$ cat src/rtl/ft_recovery_ctrl_if.sv
// Recovery controller bus: per-core error/halt inputs and the
// reset/halt/replay/status outputs toward the cores and shadow register file.
interface ft_recovery_ctrl_if #(
    parameter int ADDR_WIDTH = 5,
    parameter int NUM_CORES  = 2,
    parameter int CNT_WIDTH  = 8,
    parameter int SEL_W      = (NUM_CORES > 1) ? $clog2(NUM_CORES) : 1
);
    logic [NUM_CORES-1:0]  error_i;
    logic [NUM_CORES-1:0]  halted_i;
    logic [NUM_CORES-1:0]  reset_o;
    logic                  halt_o;
    logic                  resume_o;
    logic                  shift_o;
    logic                  we_spc_o;
    logic                  we_sgpr_o;
    logic [ADDR_WIDTH-1:0] replay_addr_o;
    logic [SEL_W-1:0]      core_sel_o;
    logic                  busy_o;
    logic                  fail_o;
    logic [CNT_WIDTH-1:0]  recover_cnt_o;

    // Controller side
    modport slave (
        input  error_i, halted_i,
        output reset_o, halt_o, resume_o, shift_o, we_spc_o, we_sgpr_o,
               replay_addr_o, core_sel_o, busy_o, fail_o, recover_cnt_o
    );

    // Core / detector side
    modport master (
        output error_i, halted_i,
        input  reset_o, halt_o, resume_o, shift_o, we_spc_o, we_sgpr_o,
               replay_addr_o, core_sel_o, busy_o, fail_o, recover_cnt_o
    );
endinterface

$ cat src/rtl/ft_recovery_ctrl.sv
// Multi-core rollback recovery controller. Picks the lowest-indexed faulty
// core, resets and halts it (with timed-out retries), replays PC and register
// file from the shadow copy, then resumes it. Gives up into a sticky FAIL
// state once all halt attempts time out.
module ft_recovery_ctrl #(
    parameter int ADDR_WIDTH   = 5,
    parameter int NUM_CORES    = 2,
    parameter int SKIP_X0      = 1,
    parameter int HALT_TIMEOUT = 16,
    parameter int MAX_RETRIES  = 3,
    parameter int CNT_WIDTH    = 8
) (
    input  logic             clk_i,
    input  logic             rst_i,
    ft_recovery_ctrl_if.slave bus
);
    localparam int SEL_W = (NUM_CORES > 1)    ? $clog2(NUM_CORES)    : 1;
    localparam int TMR_W = (HALT_TIMEOUT > 1) ? $clog2(HALT_TIMEOUT) : 1;
    localparam int RTY_W = (MAX_RETRIES > 1)  ? $clog2(MAX_RETRIES)  : 1;

    localparam logic [TMR_W-1:0]      TMR_LAST  = TMR_W'(HALT_TIMEOUT - 1);
    localparam logic [RTY_W-1:0]      RTY_LAST  = RTY_W'(MAX_RETRIES - 1);
    localparam logic [ADDR_WIDTH-1:0] ADDR_LAST = '1;
    localparam logic [ADDR_WIDTH-1:0] ADDR_FIRST = ADDR_WIDTH'(SKIP_X0);

    typedef enum logic [2:0] {
        S_IDLE, S_RESET, S_HALT, S_HALT_WAIT,
        S_WORK_SPC, S_WORK_SGPR, S_DONE, S_FAIL
    } state_e;

    state_e                state_q, state_d;
    logic [SEL_W-1:0]      core_sel_q, core_sel_d;
    logic [RTY_W-1:0]      retry_q, retry_d;
    logic [TMR_W-1:0]      timer_q, timer_d;
    logic [ADDR_WIDTH-1:0] addr_q, addr_d;
    logic [CNT_WIDTH-1:0]  cnt_q, cnt_d;

    logic [NUM_CORES-1:0]  reset_q, reset_d;
    logic                  halt_q, halt_d;
    logic                  resume_q, resume_d;
    logic                  shift_q, shift_d;
    logic                  we_spc_q, we_spc_d;
    logic                  we_sgpr_q, we_sgpr_d;
    logic                  busy_q, busy_d;
    logic                  fail_q, fail_d;

    logic [SEL_W-1:0]      first_err;

    // Lowest-indexed core reporting an error (scan down so low index wins)
    always_comb begin
        first_err = '0;
        for (int i = NUM_CORES - 1; i >= 0; i--) begin
            if (bus.error_i[i]) first_err = SEL_W'(i);
        end
    end

    // Next-state and datapath updates
    always_comb begin
        state_d    = state_q;
        core_sel_d = core_sel_q;
        retry_d    = retry_q;
        timer_d    = timer_q;
        addr_d     = addr_q;
        cnt_d      = cnt_q;
        case (state_q)
            S_IDLE: begin
                if (|bus.error_i) begin
                    core_sel_d = first_err;
                    retry_d    = '0;
                    state_d    = S_RESET;
                end
            end
            S_RESET: state_d = S_HALT;
            S_HALT: begin
                timer_d = '0;
                state_d = S_HALT_WAIT;
            end
            S_HALT_WAIT: begin
                // An acknowledge arriving on the last wait cycle still counts
                if (bus.halted_i[core_sel_q]) begin
                    state_d = S_WORK_SPC;
                end else if (timer_q == TMR_LAST && retry_q == RTY_LAST) begin
                    state_d = S_FAIL;
                end else if (timer_q == TMR_LAST) begin
                    retry_d = retry_q + 1'b1;
                    state_d = S_RESET;
                end else begin
                    timer_d = timer_q + 1'b1;
                end
            end
            S_WORK_SPC: begin
                addr_d  = ADDR_FIRST;
                state_d = S_WORK_SGPR;
            end
            S_WORK_SGPR: begin
                if (addr_q == ADDR_LAST) state_d = S_DONE;
                else                     addr_d  = addr_q + 1'b1;
            end
            S_DONE: begin
                if (cnt_q != '1) cnt_d = cnt_q + 1'b1;
                state_d = S_IDLE;
            end
            S_FAIL: state_d = S_FAIL;
            default: state_d = S_IDLE;
        endcase
    end

    // Moore outputs decoded from the upcoming state, then registered
    always_comb begin
        reset_d   = '1;
        halt_d    = 1'b0;
        resume_d  = 1'b0;
        shift_d   = 1'b0;
        we_spc_d  = 1'b0;
        we_sgpr_d = 1'b0;
        fail_d    = 1'b0;
        busy_d    = (state_d != S_IDLE) && (state_d != S_FAIL);
        case (state_d)
            S_RESET:     reset_d[core_sel_d] = 1'b0;
            S_HALT: begin
                halt_d  = 1'b1;
                shift_d = 1'b1;
            end
            S_WORK_SPC:  we_spc_d  = 1'b1;
            S_WORK_SGPR: we_sgpr_d = 1'b1;
            S_DONE:      resume_d  = 1'b1;
            S_FAIL: begin
                reset_d[core_sel_d] = 1'b0;
                fail_d              = 1'b1;
            end
            default: ;
        endcase
    end

    // State, datapath and output registers with synchronous reset
    always_ff @(posedge clk_i) begin
        if (rst_i) begin
            state_q    <= S_IDLE;
            core_sel_q <= '0;
            retry_q    <= '0;
            timer_q    <= '0;
            addr_q     <= '0;
            cnt_q      <= '0;
            reset_q    <= '1;
            halt_q     <= 1'b0;
            resume_q   <= 1'b0;
            shift_q    <= 1'b0;
            we_spc_q   <= 1'b0;
            we_sgpr_q  <= 1'b0;
            busy_q     <= 1'b0;
            fail_q     <= 1'b0;
        end else begin
            state_q    <= state_d;
            core_sel_q <= core_sel_d;
            retry_q    <= retry_d;
            timer_q    <= timer_d;
            addr_q     <= addr_d;
            cnt_q      <= cnt_d;
            reset_q    <= reset_d;
            halt_q     <= halt_d;
            resume_q   <= resume_d;
            shift_q    <= shift_d;
            we_spc_q   <= we_spc_d;
            we_sgpr_q  <= we_sgpr_d;
            busy_q     <= busy_d;
            fail_q     <= fail_d;
        end
    end

    assign bus.reset_o       = reset_q;
    assign bus.halt_o        = halt_q;
    assign bus.resume_o      = resume_q;
    assign bus.shift_o       = shift_q;
    assign bus.we_spc_o      = we_spc_q;
    assign bus.we_sgpr_o     = we_sgpr_q;
    assign bus.replay_addr_o = addr_q;
    assign bus.core_sel_o    = core_sel_q;
    assign bus.busy_o        = busy_q;
    assign bus.fail_o        = fail_q;
    assign bus.recover_cnt_o = cnt_q;
endmodule

$ cat src/flat_wrapper.sv
// flat-port wrapper written by rule: the top's interface ports become plain ports
module ft_recovery_ctrl_flat 
#(
    parameter int ADDR_WIDTH   = 5,
    parameter int NUM_CORES    = 2,
    parameter int SKIP_X0      = 1,
    parameter int HALT_TIMEOUT = 16,
    parameter int MAX_RETRIES  = 3,
    parameter int CNT_WIDTH    = 8
)
  (clk_i, rst_i, bus_error_i, bus_halted_i, bus_reset_o, bus_halt_o, bus_resume_o, bus_shift_o, bus_we_spc_o, bus_we_sgpr_o, bus_replay_addr_o, bus_core_sel_o, bus_busy_o, bus_fail_o, bus_recover_cnt_o);
  ft_recovery_ctrl_if #(.ADDR_WIDTH(ADDR_WIDTH), .NUM_CORES(NUM_CORES), .CNT_WIDTH(CNT_WIDTH)) bus_i ();
  input  logic clk_i;
  input  logic rst_i;
  input wire logic [$bits(bus_i.error_i)-1:0] bus_error_i;
  input wire logic [$bits(bus_i.halted_i)-1:0] bus_halted_i;
  output wire logic [$bits(bus_i.reset_o)-1:0] bus_reset_o;
  output wire logic [$bits(bus_i.halt_o)-1:0] bus_halt_o;
  output wire logic [$bits(bus_i.resume_o)-1:0] bus_resume_o;
  output wire logic [$bits(bus_i.shift_o)-1:0] bus_shift_o;
  output wire logic [$bits(bus_i.we_spc_o)-1:0] bus_we_spc_o;
  output wire logic [$bits(bus_i.we_sgpr_o)-1:0] bus_we_sgpr_o;
  output wire logic [$bits(bus_i.replay_addr_o)-1:0] bus_replay_addr_o;
  output wire logic [$bits(bus_i.core_sel_o)-1:0] bus_core_sel_o;
  output wire logic [$bits(bus_i.busy_o)-1:0] bus_busy_o;
  output wire logic [$bits(bus_i.fail_o)-1:0] bus_fail_o;
  output wire logic [$bits(bus_i.recover_cnt_o)-1:0] bus_recover_cnt_o;
  assign bus_i.error_i = bus_error_i;
  assign bus_i.halted_i = bus_halted_i;
  assign bus_reset_o = bus_i.reset_o;
  assign bus_halt_o = bus_i.halt_o;
  assign bus_resume_o = bus_i.resume_o;
  assign bus_shift_o = bus_i.shift_o;
  assign bus_we_spc_o = bus_i.we_spc_o;
  assign bus_we_sgpr_o = bus_i.we_sgpr_o;
  assign bus_replay_addr_o = bus_i.replay_addr_o;
  assign bus_core_sel_o = bus_i.core_sel_o;
  assign bus_busy_o = bus_i.busy_o;
  assign bus_fail_o = bus_i.fail_o;
  assign bus_recover_cnt_o = bus_i.recover_cnt_o;
  ft_recovery_ctrl #(.ADDR_WIDTH(ADDR_WIDTH), .NUM_CORES(NUM_CORES), .SKIP_X0(SKIP_X0), .HALT_TIMEOUT(HALT_TIMEOUT), .MAX_RETRIES(MAX_RETRIES), .CNT_WIDTH(CNT_WIDTH)) u_core (.clk_i(clk_i), .rst_i(rst_i), .bus(bus_i));
endmodule
$ cat config.mk
export PLATFORM = asap7
export DESIGN_NAME = ft_recovery_ctrl_flat
export DESIGN_NICKNAME = d
export VERILOG_FILES = /design/src/rtl/ft_recovery_ctrl_if.sv /design/src/rtl/ft_recovery_ctrl.sv /design/src/flat_wrapper.sv
export SDC_FILE = /design/constraint.sdc
export NUM_CORES = 1
export LEC_CHECK = 0
export BUFFER_PORTS_ARGS = -buffer_cell BUFx4_ASAP7_75t_R
export CORE_MARGIN = 2
export CORE_UTILIZATION = 30
export CORNER = BC
export DETAILED_ROUTE_END_ITERATION = 12
export SETUP_SLACK_MARGIN = 20.0
export SKIP_LAST_GASP = 1
export SYNTH_ARGS = -nofsm -noshare
export SYNTH_HDL_FRONTEND = slang
export SYNTH_SLANG_ARGS = --single-unit
export TNS_END_PERCENT = 1
$ cat constraint.sdc
# times in ps, capacitances in fF
create_clock -name clk_i -period 240 [get_ports clk_i]
set_clock_uncertainty 5 [all_clocks]
set_input_delay 36 -clock clk_i [delete_from_list [all_inputs] [get_ports clk_i]]
set_output_delay 36 -clock clk_i [all_outputs]
set_load 0.5 [all_outputs]
After elaboration in Yosys (flattened, before gate mapping)
Cells that the tools add are included.
Operators by class
  equality and inequality tests: 24
  bitwise operators: 2
  reductions and logical operators: 15
  $lt $le $gt $ge: 3
  $add $sub $neg: 4
  mux-type cells: 30
Operators by type and width (number)
  $eq A3 B3 Y1 const B: 8
  $pmux W3 S8: 1
  $mux W3: 5
  $mux W1: 12
  $mux W4: 3
  $pmux W5 S2: 1
  $eq A3 B2 Y1 const B: 3
  $add A8 B1 Y8 const B: 1
  $mux W2: 4
  $ne A2 B2 Y1 const B: 4
  $ne A8 B8 Y1 const B: 1
  $pmux W4 S2: 1
  $eq A3 B1 Y1 const B: 2
  $reduce_bool A2 Y1: 3
  $reduce_or A2 Y1: 3
  $add A5 B1 Y5 const B: 1
  $eq A5 B5 Y1 const B: 1
  $mux W5: 1
  $reduce_and A5 Y1: 1
  $add A4 B1 Y4 const B: 1
  $eq A4 B4 Y1 const B: 1
  $lt A1 B2 Y1 const B: 2
  $ne A2 B1 Y1 const B: 2
  $pmux W2 S2: 1
  other kinds (12): 15
Storage, ports and cells
  bits of input ports: 6
  word-level logic and storage cells: 91
  bits in registers: 31
  output and inout bits: 23

Depth between registers and ports, before layout
Gate-level depths: netlist of the first run.
  word-level depth: 9
  depth in mapped cells: 7
  mapped depth without buffers: 5

Least setup slack after synthesis of the first run
Ideal clock, no wire load.
  kind: register to register
  start: reg u_core.timer_q[0]
  end: reg u_core.busy_q (netlist: u_core.bus.busy_o)
  path buffers: 0
  clock period less this slack: 195.7 ps
  cell stages (with the launch flop): 6
  slack: 44.3 ps
  library setup time: 7.4 ps
  arrival time: 183.3 ps
  data required time: 227.6 ps
  cell sequence: DFFHQNx1 OR4x1 OR3x1 AO221x2 OR3x2 AO22x2
Between the ends
  cells in the longest elaborated chain, start to end: 7
  elaborated cells between the ends (all ways): 9
  those cells by class: eq/ne: 2; mux: 4; reduce/logical: 3
RTL lines
  start, declared: line ft_recovery_ctrl.sv:34  | logic [TMR_W-1:0] timer_q, timer_d;
  start signal, assigned: line ft_recovery_ctrl.sv:156  | timer_q <= timer_d;
  $eq A4 B4 Y1 *: line ft_recovery_ctrl.sv:82, ft_recovery_ctrl.sv:84
  $mux W3 or $logic_and A1 B1 Y1 (tied branches): line ft_recovery_ctrl.sv:84, ft_recovery_ctrl.sv:82
  $mux W3 *: line ft_recovery_ctrl.sv:82  | end else if (timer_q == TMR_LAST && retry_q == RTY_LAST) begin
  $mux W3 *: line ft_recovery_ctrl.sv:80  | if (bus.halted_i[core_sel_q]) begin
  $pmux W3 S8 *: line ft_recovery_ctrl.sv:65  | case (state_q)
  $ne A3 B3 Y1 or $reduce_bool A3 Y1 (tied branches): line ft_recovery_ctrl.sv:117  | busy_d = (state_d != S_IDLE) && (state_d != S_FAIL);
  $logic_and A1 B1 Y1 *: line ft_recovery_ctrl.sv:117
  end signal, assigned: line ft_recovery_ctrl.sv:165  | busy_q <= busy_d;
  end, declared: line ft_recovery_ctrl.sv:44  | logic busy_q, busy_d;
Every way passes the cells marked *; elsewhere a longest branch is shown, timed or not.
A chain may end at the register's enable or synchronous reset.

Final worst setup path of the first run
Same ends and word-level chain as after synthesis.

==> flow_summary.ini, run 1 <==
[layout]
n_antenna_cell = 0
final_nets = 239
drive_gt1_frac = 0.3519
fin_cells = 299
final_area_um2 = 30.46
area_delta_synth_final_pct = 20.96
fillers = 397

[route]
first_pass_iters = 2
vias_per_cell = 5.906
vias = 1766
routed_wl_um = 487
drc_errors = 0
routedWlPerCell_um = 1.629
ant_nets = 0
drtIter0Drc = 38

[timing]
slew_viol_final = 0
period_minus_slack_ps = 200.4
rsz0062_at_grt = false
finalSetupViolCount = 0
hold_ws_ps = 14.77
post-route-period-util = 0.8352
fmax_mhz = 4989
hold_viol_final = 0
slew_headroom = 0.8284
tns_ps = 0
tightest_slew_ps = 54.91

[outcome]
status = complete, no violations

[logic_synthesis]
synth_seq_cells = 31
ys_seq_area_frac = 0.3590
ys_types = 34
synth_area_um2 = 25.18
dominantRegCellSynth = DFFHQNx1
async_flop_share = 0
syn_avg_cell_area_um2 = 0.1259
netlist_instances = 200
yosysWarnings = 1
synth_nets = 206

[critical_path]
r2r_start = u_core.timer_q[0]
crit_end = u_core.bus.busy_o
regToRegSetupSlack_ps = 40
worstSetupStartpointType = flop
rr_worst_depth = 5
critPathRequiredTime_ps = 272
timing.rr.end = u_core.bus.busy_o
cp_max_fo = 6
critical_path.startpoint = u_core.timer_q[0]
cp-end-kind = flop
critPathKind = reg2reg
arrival_ps = 232

[clocking]
cts_setup_buffers = 0
cts_sinks = 31
cts_tree = done
holdBufCountCts = 0
clk_latency_ps = 37
cts_buffers = 5
h-tree-depth = 2
cts_root_buf = BUFx2
cts-resized-gates = 0
cts_buffer_depth = 2
clk_pin_slew_ps = 22

[floorplan]
core_area_um2 = 80.83
ios = 29
die-area_um2 = 173.2
fp.dieH_um = 13.16
rows = 33
initial_utilization = 0.3115
die_w_um = 13.16

[global_routing]
grt_pass1_vias = 1652
grt_overflow = 0
grt_first_pass_wirelength_um = 793
grtUsageTotal = 0.03456
grt_max_degree = 16

[flow_run]
maxCapViolCount = 0

[hold_path]
hp-class = in2reg

[placement]
dp_hpwl_um = 388.2
place_area_um2 = 29.74
place_congestion = 0.5596
numPortBuffers = 28
placed_cells = 292

[pwr]
p_leak_uw = 0.01824
vdd_drop_max_mv = 3.765
powerDensity_mw_per_mm2 = 13960
layout make-up:
class,instances,area (um^2),area share
multi-input cells,121,13.59,0.4461
flip-flops and latches,31,9.040,0.2968
repair buffers,35,3.470,0.1139
well taps,66,1.925,0.06319
inverters,39,1.720,0.05649
clock buffers,7,0.7144,0.02346
worst min path at each step:
stage | start | endpoint | slack, ps | cells past startpoint
3_5_place_dp | u_core.bus.recover_cnt_o[7] | u_core.bus.recover_cnt_o[7] | 35 | 1
3_3_place_gp | u_core.bus.recover_cnt_o[7] | u_core.bus.recover_cnt_o[7] | 34 | 1
4_1_cts | rst_i | u_core.bus.recover_cnt_o[7] | 13 | 2
5_1_grt | rst_i | u_core.timer_q[3] | 14 | 2
6_report | rst_i | u_core.bus.recover_cnt_o[7] | 15 | 2
2_1_floorplan | u_core.bus.recover_cnt_o[7] | u_core.bus.recover_cnt_o[7] | 32 | 1
power by group:
part           switching (uW)  leakage [uW]  internal (uW)  total [uW]
sequential               6.55       0.00502            203         209
combinational            42.7        0.0127           40.4        83.1
clock                    66.9      0.000533           66.0         133
total                     116        0.0182            309         425
cell usage after synthesis (2+ instances only):
master,instances,share of area
INVx1,38,0.066
DFFHQNx1,31,0.36
AND2x2,11,0.038
NOR2x1,11,0.038
OR4x1,10,0.041
OR3x1,9,0.031
AND3x1,8,0.028
AOI21x1,8,0.037
AO21x1,7,0.024
BUFx2,7,0.020
XNOR2x2,6,0.038
NAND2x1,5,0.017
OA21x2,5,0.020
OR2x2,5,0.017
AND4x1,4,0.016
AOI211x1,4,0.028
OA211x2,4,0.019
AND5x1,3,0.014
NOR3x1,3,0.019
OA31x2,3,0.026
OAI21x1,3,0.014
AOI221x1,2,0.016
OR5x1,2,0.0093
layout by cell type (no fill, tap or decap), drive strengths merged:
master  netlist  layout
NOR2         11      11
NOR3          3       3
AOI221        2       2
OR5           2       2
AND3          8       8
INV          39      39
AOI21         8       8
AOI211        4       4
OAI21         3       3
NAND2         5       5
AO21          7       7
AO22          1       1
AND5          3       3
OA21          5       5
OA22          1       1
AO32          1       1
OR3          10      10
OA211         4       4
XNOR2         6       6
AND4          4       4
BUF           9      42
AO31          1       1
DFFHQN       31      31
OR4          10      10
AND2         11      11
NAND3         1       1
AO221         2       2
OA31          3       3
OR2           5       5
worst max-delay path: stages (launching register included):
cell      delay, ps
DFFHQNx1         51
OR4x1            38
OR3x1            25
AO221x2          29
OR3x2            31
AO22x2           22
metal layers:
metal | routed length (um) | track usage | vias up
M7 | 0 | 0 | -
M6 | 0 | 0 | 0
M5 | 10 | 0.01082 | 0
M4 | 42 | 0.01597 | 17
M3 | 218 | 0.06177 | 81
M2 | 215 | 0.08041 | 921
M1 | - | - | 747
state kept, by name (all words and copies together), names as in the netlist, 2 cells and up:
register	flops
u_core.bus.recover_cnt_o	8
u_core.bus.replay_addr_o	5
u_core.timer_q	4
u_core.state_q	3
u_core.bus.reset_o	2
u_core.retry_q	2
cells by family (layout without fill, tap and decap cells):
| logic type | after synthesis | after routing | synth area share |
|---|---|---|---|
| AND/OR/NAND/NOR | 73 | 73 | 0.2797 |
| buffers and inverters | 48 | 81 | 0.1013 |
| AO/OA/AOI/OAI | 42 | 42 | 0.2218 |
| flip-flops | 31 | 31 | 0.3590 |
| XOR/XNOR | 6 | 6 | 0.03822 |
metrics by stage:
stage	setup WS, ps	util	power, uW
global route	34.48	0.3768	437.7
global placement	38.97	0.3680	300.6
CTS	40.44	0.3768	428.4
detailed placement	37.64	0.3680	300.6
floorplan	44.30	-	282.5
finish	39.56	0.3768	425.3
Power figures use the tool's default switching activity.
==> run 2: changes to the inputs <==
Clock period 240 ps to 165 ps, I/O delays scaled along.
==> run 2 against run 1 <==
Against the previous run: critical path type unchanged; utilization grew 5.9 points; largest cell class unchanged; highest routed layer unchanged; worst hold slack got worse by 3.5 ps; the run now ends with setup timing unresolved; sequential power up 44%.
==> flow_summary.ini, run 2 (same netlist as run 1, synthesis figures left out) <==
[route]
routedWlPerCell_um = 1.527
vias_per_cell = 5.697
routed_wl_um = 539
ant_nets = 0
drc_errors = 0
first_pass_iters = 2
vias = 2011
drtIter0Drc = 47

[outcome]
violations = setup timing
status = finished, violations left

[timing]
post-route-period-util = 1.107
slew_headroom = 0.8794
slew_viol_final = 0
finalSetupViolCount = 23
hold_viol_final = 0
tightest_slew_ps = 38.60
period_minus_slack_ps = 182.7
rsz0062_at_grt = true
fmax_mhz = 5474
hold_ws_ps = 11.26
fin_ws_ps = -17.69

[pwr]
switching_share = 0.2833
intPower_uw = 477.4
pwr-share-seq = 0.454
vdd_drop_max_mv = 5.430
switchingPower_uw = 188.7
clock_power_share = 0.316
combPwrFrac = 0.230
powerDensity_mw_per_mm2 = 18900
p_leak_uw = 0.02475

[placement]
dp_hpwl_um = 440.2
place_congestion = 0.5374
place_area_um2 = 34.35
pre_cts_slack_ps = -22.50
numPortBuffers = 28

[global_routing]
grt_first_pass_wirelength_um = 889
grt_pass1_vias = 1932
grt_overflow = 0
grtUsageTotal = 0.03842
grt_max_degree = 12

[clocking]
cts_tree = done
h-tree-depth = 2
cts_root_buf = BUFx2
clk_pin_slew_ps = 25
cts_buffers = 5
cts_buffer_depth = 2
cts_sinks = 31
cts_setup_buffers = 0
clk_latency_ps = 38

[floorplan]
initial_utilization = 0.3115
die_w_um = 13.16
core_area_um2 = 80.83
ios = 29
die-area_um2 = 173.2
fp.dieH_um = 13.16
rows = 33

[flow_run]
maxCapViolCount = 0

[critical_path]
cp_max_fo = 6
critPathKind = reg2reg
arrival_ps = 209
worstSetupStartpointType = flop
cp-end-kind = flop
critPathRequiredTime_ps = 191

[layout]
n_antenna_cell = 0
final_common_cell = BUFx3
area_delta_synth_final_pct = 39.95
largest_reg_flops = 8
drive_gt1_frac = 0.4808
final_area_um2 = 35.24
mostFrequentLayoutCells = 58 x BUFx3, 38 x INVx1, 31 x DFFHQNx1
final_nets = 292

[hold_path]
hp-class = in2reg
[run 2: cell types whose count changed in the layout (fill, tap and decap cells not counted), sizes merged]
cell,before,now
BUF,42,95
INV,39,40
[run 2: layer usage]
metal  track usage  wire [um]  up-vias
M5         0.01013         13        0
M2         0.08992        243     1066
M3         0.07031        241       72
M7               0          0        -
M1               -          -      854
M6               0          0        0
M4         0.01687         41       19
[run 2: stage by stage]
step                      power (uW)  utilization  TNS (ps)  cells
final                          666.1       0.4360    -220.0    353
after global routing           685.4       0.4360    -341.8    353
after CTS                      667.4       0.4358    -213.3    353
after detailed placement       466.3       0.4250    -245.9    344
after global placement         466.3       0.4250    -238.2    344
after floorplan                411.6            -    -293.0    200
[run 2: final timing paths]
| kind | from | to | slack, ps | cells after the start |
|---|---|---|---|---|
| setup reg to reg | u_core.state_q[2] | u_core.bus.recover_cnt_o[7] | -18 | 5 |
| hold reg to reg | u_core.bus.recover_cnt_o[7] | u_core.bus.recover_cnt_o[7] | 42 | 2 |
| hold / removal | rst_i | u_core.bus.recover_cnt_o[7] | 11 | 3 |
| setup / recovery | u_core.state_q[2] | u_core.bus.recover_cnt_o[7] | -18 | 5 |
[run 2: timing repair]
item | in CTS | in global routing
hold buffers | 1 | 0
gates resized for setup | 1 | 1
pin swaps | 4 | 0
cloned | 0 | 0
endpoints found under the hold margin | 3 | 0
setup endpoints to repair | 42 | 42
[run 2: layout make-up]
type,instances,area (um^2)
flip-flops and latches,31,9.040
inverters,39,1.720
fillers,416,45.59
multi-input cells,121,13.62
clock buffers,7,0.7144
clock inverters,1,0.07290
well taps,66,1.925
repair buffers,88,8.150
[run 2: power groups by stage]
| stage | combinational (uW) | sequential, uW | clock, uW |
|---|---|---|---|
| after floorplan | 98.7 | 313 | 0 |
| after global placement | 153 | 314 | 0 |
| after detailed placement | 153 | 314 | 0 |
| after CTS | 154 | 302 | 211 |
| after global routing | 161 | 303 | 222 |
| final | 153 | 302 | 211 |
[run 2: worst max-delay path: stages, from the launching register on]
cell      delay (ps)
DFFHQNx1          51
BUFx3             24
OR3x1             27
OR4x1             33
OR3x1             27
AOI21x1            9
==> run 3: changes to the inputs <==
Settings changed: CORE_UTILIZATION 30 to 50, PLACE_DENSITY set to 0.75, TNS_END_PERCENT 1 to 20.
==> run 3 against run 2 <==
Against the previous run: the run still ends with setup timing unresolved; register-to-register slack gained 2 ps; cell count shrank 5.1%; maximum frequency rose by 1.3%; largest cell class unchanged; total power increased by 8.4%.
==> flow_summary.ini, run 3 (same netlist as run 1, synthesis figures left out) <==
[critical_path]
regToRegSetupSlack_ps = -15
arrival_ps = 206
cp_max_fo = 9
critPathKind = reg2reg
worstSetupStartpointType = flop
critPathRequiredTime_ps = 190
cp-end-kind = flop

[route]
vias = 2046
drtIter0Drc = 29
routedWlPerCell_um = 1.484
ant_nets = 0
drc_errors = 0
first_pass_iters = 2
routed_wl_um = 497
vias_per_cell = 6.107

[global_routing]
grtUsageTotal = 0.05122
grt_first_pass_wirelength_um = 823
grt_max_degree = 16
grt_overflow = 0
grt_pass1_vias = 1903

[pwr]
p_leak_uw = 0.02551
pwr-share-seq = 0.423
clock_power_share = 0.368
intPower_uw = 541.6
powerDensity_mw_per_mm2 = 20450
vdd_drop_max_mv = 6.947
combPwrFrac = 0.209
switching_share = 0.2498
switchingPower_uw = 180.4

[clocking]
cts_sinks = 31
cts_root_buf = BUFx2
clk_latency_ps = 38
cts_buffer_depth = 2
cts_tree = done
holdBufCountCts = 0
clk_pin_slew_ps = 23
h-tree-depth = 2
cts_buffers = 5

[timing]
hold_viol_final = 0
period_minus_slack_ps = 180.3
tightest_slew_ps = 37.88
slew_headroom = 0.8816
post-route-period-util = 1.093
rsz0062_at_grt = true
slew_viol_final = 0
fmax_mhz = 5547
finalSetupViolCount = 20
fin_ws_ps = -15.29
hold_ws_ps = 2.250

[layout]
drive_gt1_frac = 0.5018
final_area_um2 = 35.31
post-route-util = 0.7452
largest_reg_flops = 8
n_antenna_cell = 0
mostFrequentLayoutCells = 56 x BUFx3, 36 x INVx1, 28 x BUFx4, 28 x DFFHQNx1
fin_cells = 335
final_nets = 290
area_delta_synth_final_pct = 40.24
final_common_cell = BUFx3

[floorplan]
initial_utilization = 0.5314
die_w_um = 11.10
die-area_um2 = 123.1
rows = 25
ios = 29
fp.dieH_um = 11.10
core_area_um2 = 47.39

[placement]
dp_hpwl_um = 401.5
pre_cts_slack_ps = -20.35
place_area_um2 = 33.65
place_congestion = 0.5466
numPortBuffers = 28
placed_cells = 325

[hold_path]
hp-class = in2reg

[outcome]
status = finished, violations left
violations = setup timing

[flow_run]
maxCapViolCount = 0
[run 3: timing repair]
action / 4_1_cts / 5_1_grt
gates resized for setup: 5 / 4
cloned: 0 / 0
setup buffers: 0 / 2
endpoints found under the setup margin: 42 / 43
pin swaps: 6 / 3
[run 3: critical path, stage by stage (launching register included)]
cell	delay [ps]
DFFHQNx1	49
BUFx6f	19
BUFx3	13
NOR2x1	5
OA211x2	29
AND2x2	17
XNOR2x2	20
AND2x2	14
[run 3: through the flow]
stage	setup TNS (ps)	total power [uW]
global route	-264.3	738.6
finish	-171.6	722.0
global placement	-212.0	462.9
detailed placement	-229.4	463.9
floorplan	-259.0	412.3
CTS	-150.1	720.6
[run 3: power by group through the flow]
stage | sequential [uW] | combinational [uW] | clock [uW]
2_1_floorplan | 313 | 98.8 | 0
3_3_place_gp | 315 | 148 | 0
3_5_place_dp | 316 | 148 | 0
4_1_cts | 305 | 151 | 265
5_1_grt | 306 | 158 | 275
6_report | 305 | 151 | 266
[run 3: final cells by class]
class,count,area (um^2)
Clock buffer,8,1.064
Fill cell,256,12.07
Tap cell,50,1.458
Inverter,39,1.750
Multi-Input combinational cell,121,13.91
Timing Repair Buffer,86,8.048
Sequential cell,31,9.083
[run 3: metal layers]
layer | track usage | up-vias | wire [um]
M1 | - | 850 | -
M2 | 0.1116 | 1067 | 203
M3 | 0.09660 | 106 | 226
M4 | 0.02218 | 23 | 47
M5 | 0.01911 | 0 | 19
M6 | 0 | 0 | 0
M7 | 0 | - | 0
[run 3: path summary, 6_finish.rpt]
kind / endpoint / cells past startpoint / from
worst max register to register: u_core.bus.recover_cnt_o[1] / 7 / u_core.state_q[2]
worst max-delay path: u_core.bus.recover_cnt_o[1] / 7 / u_core.state_q[2]
worst min-delay path: u_core.timer_q[3] / 2 / rst_i
worst min register to register: u_core.bus.recover_cnt_o[7] / 2 / u_core.bus.recover_cnt_o[7]
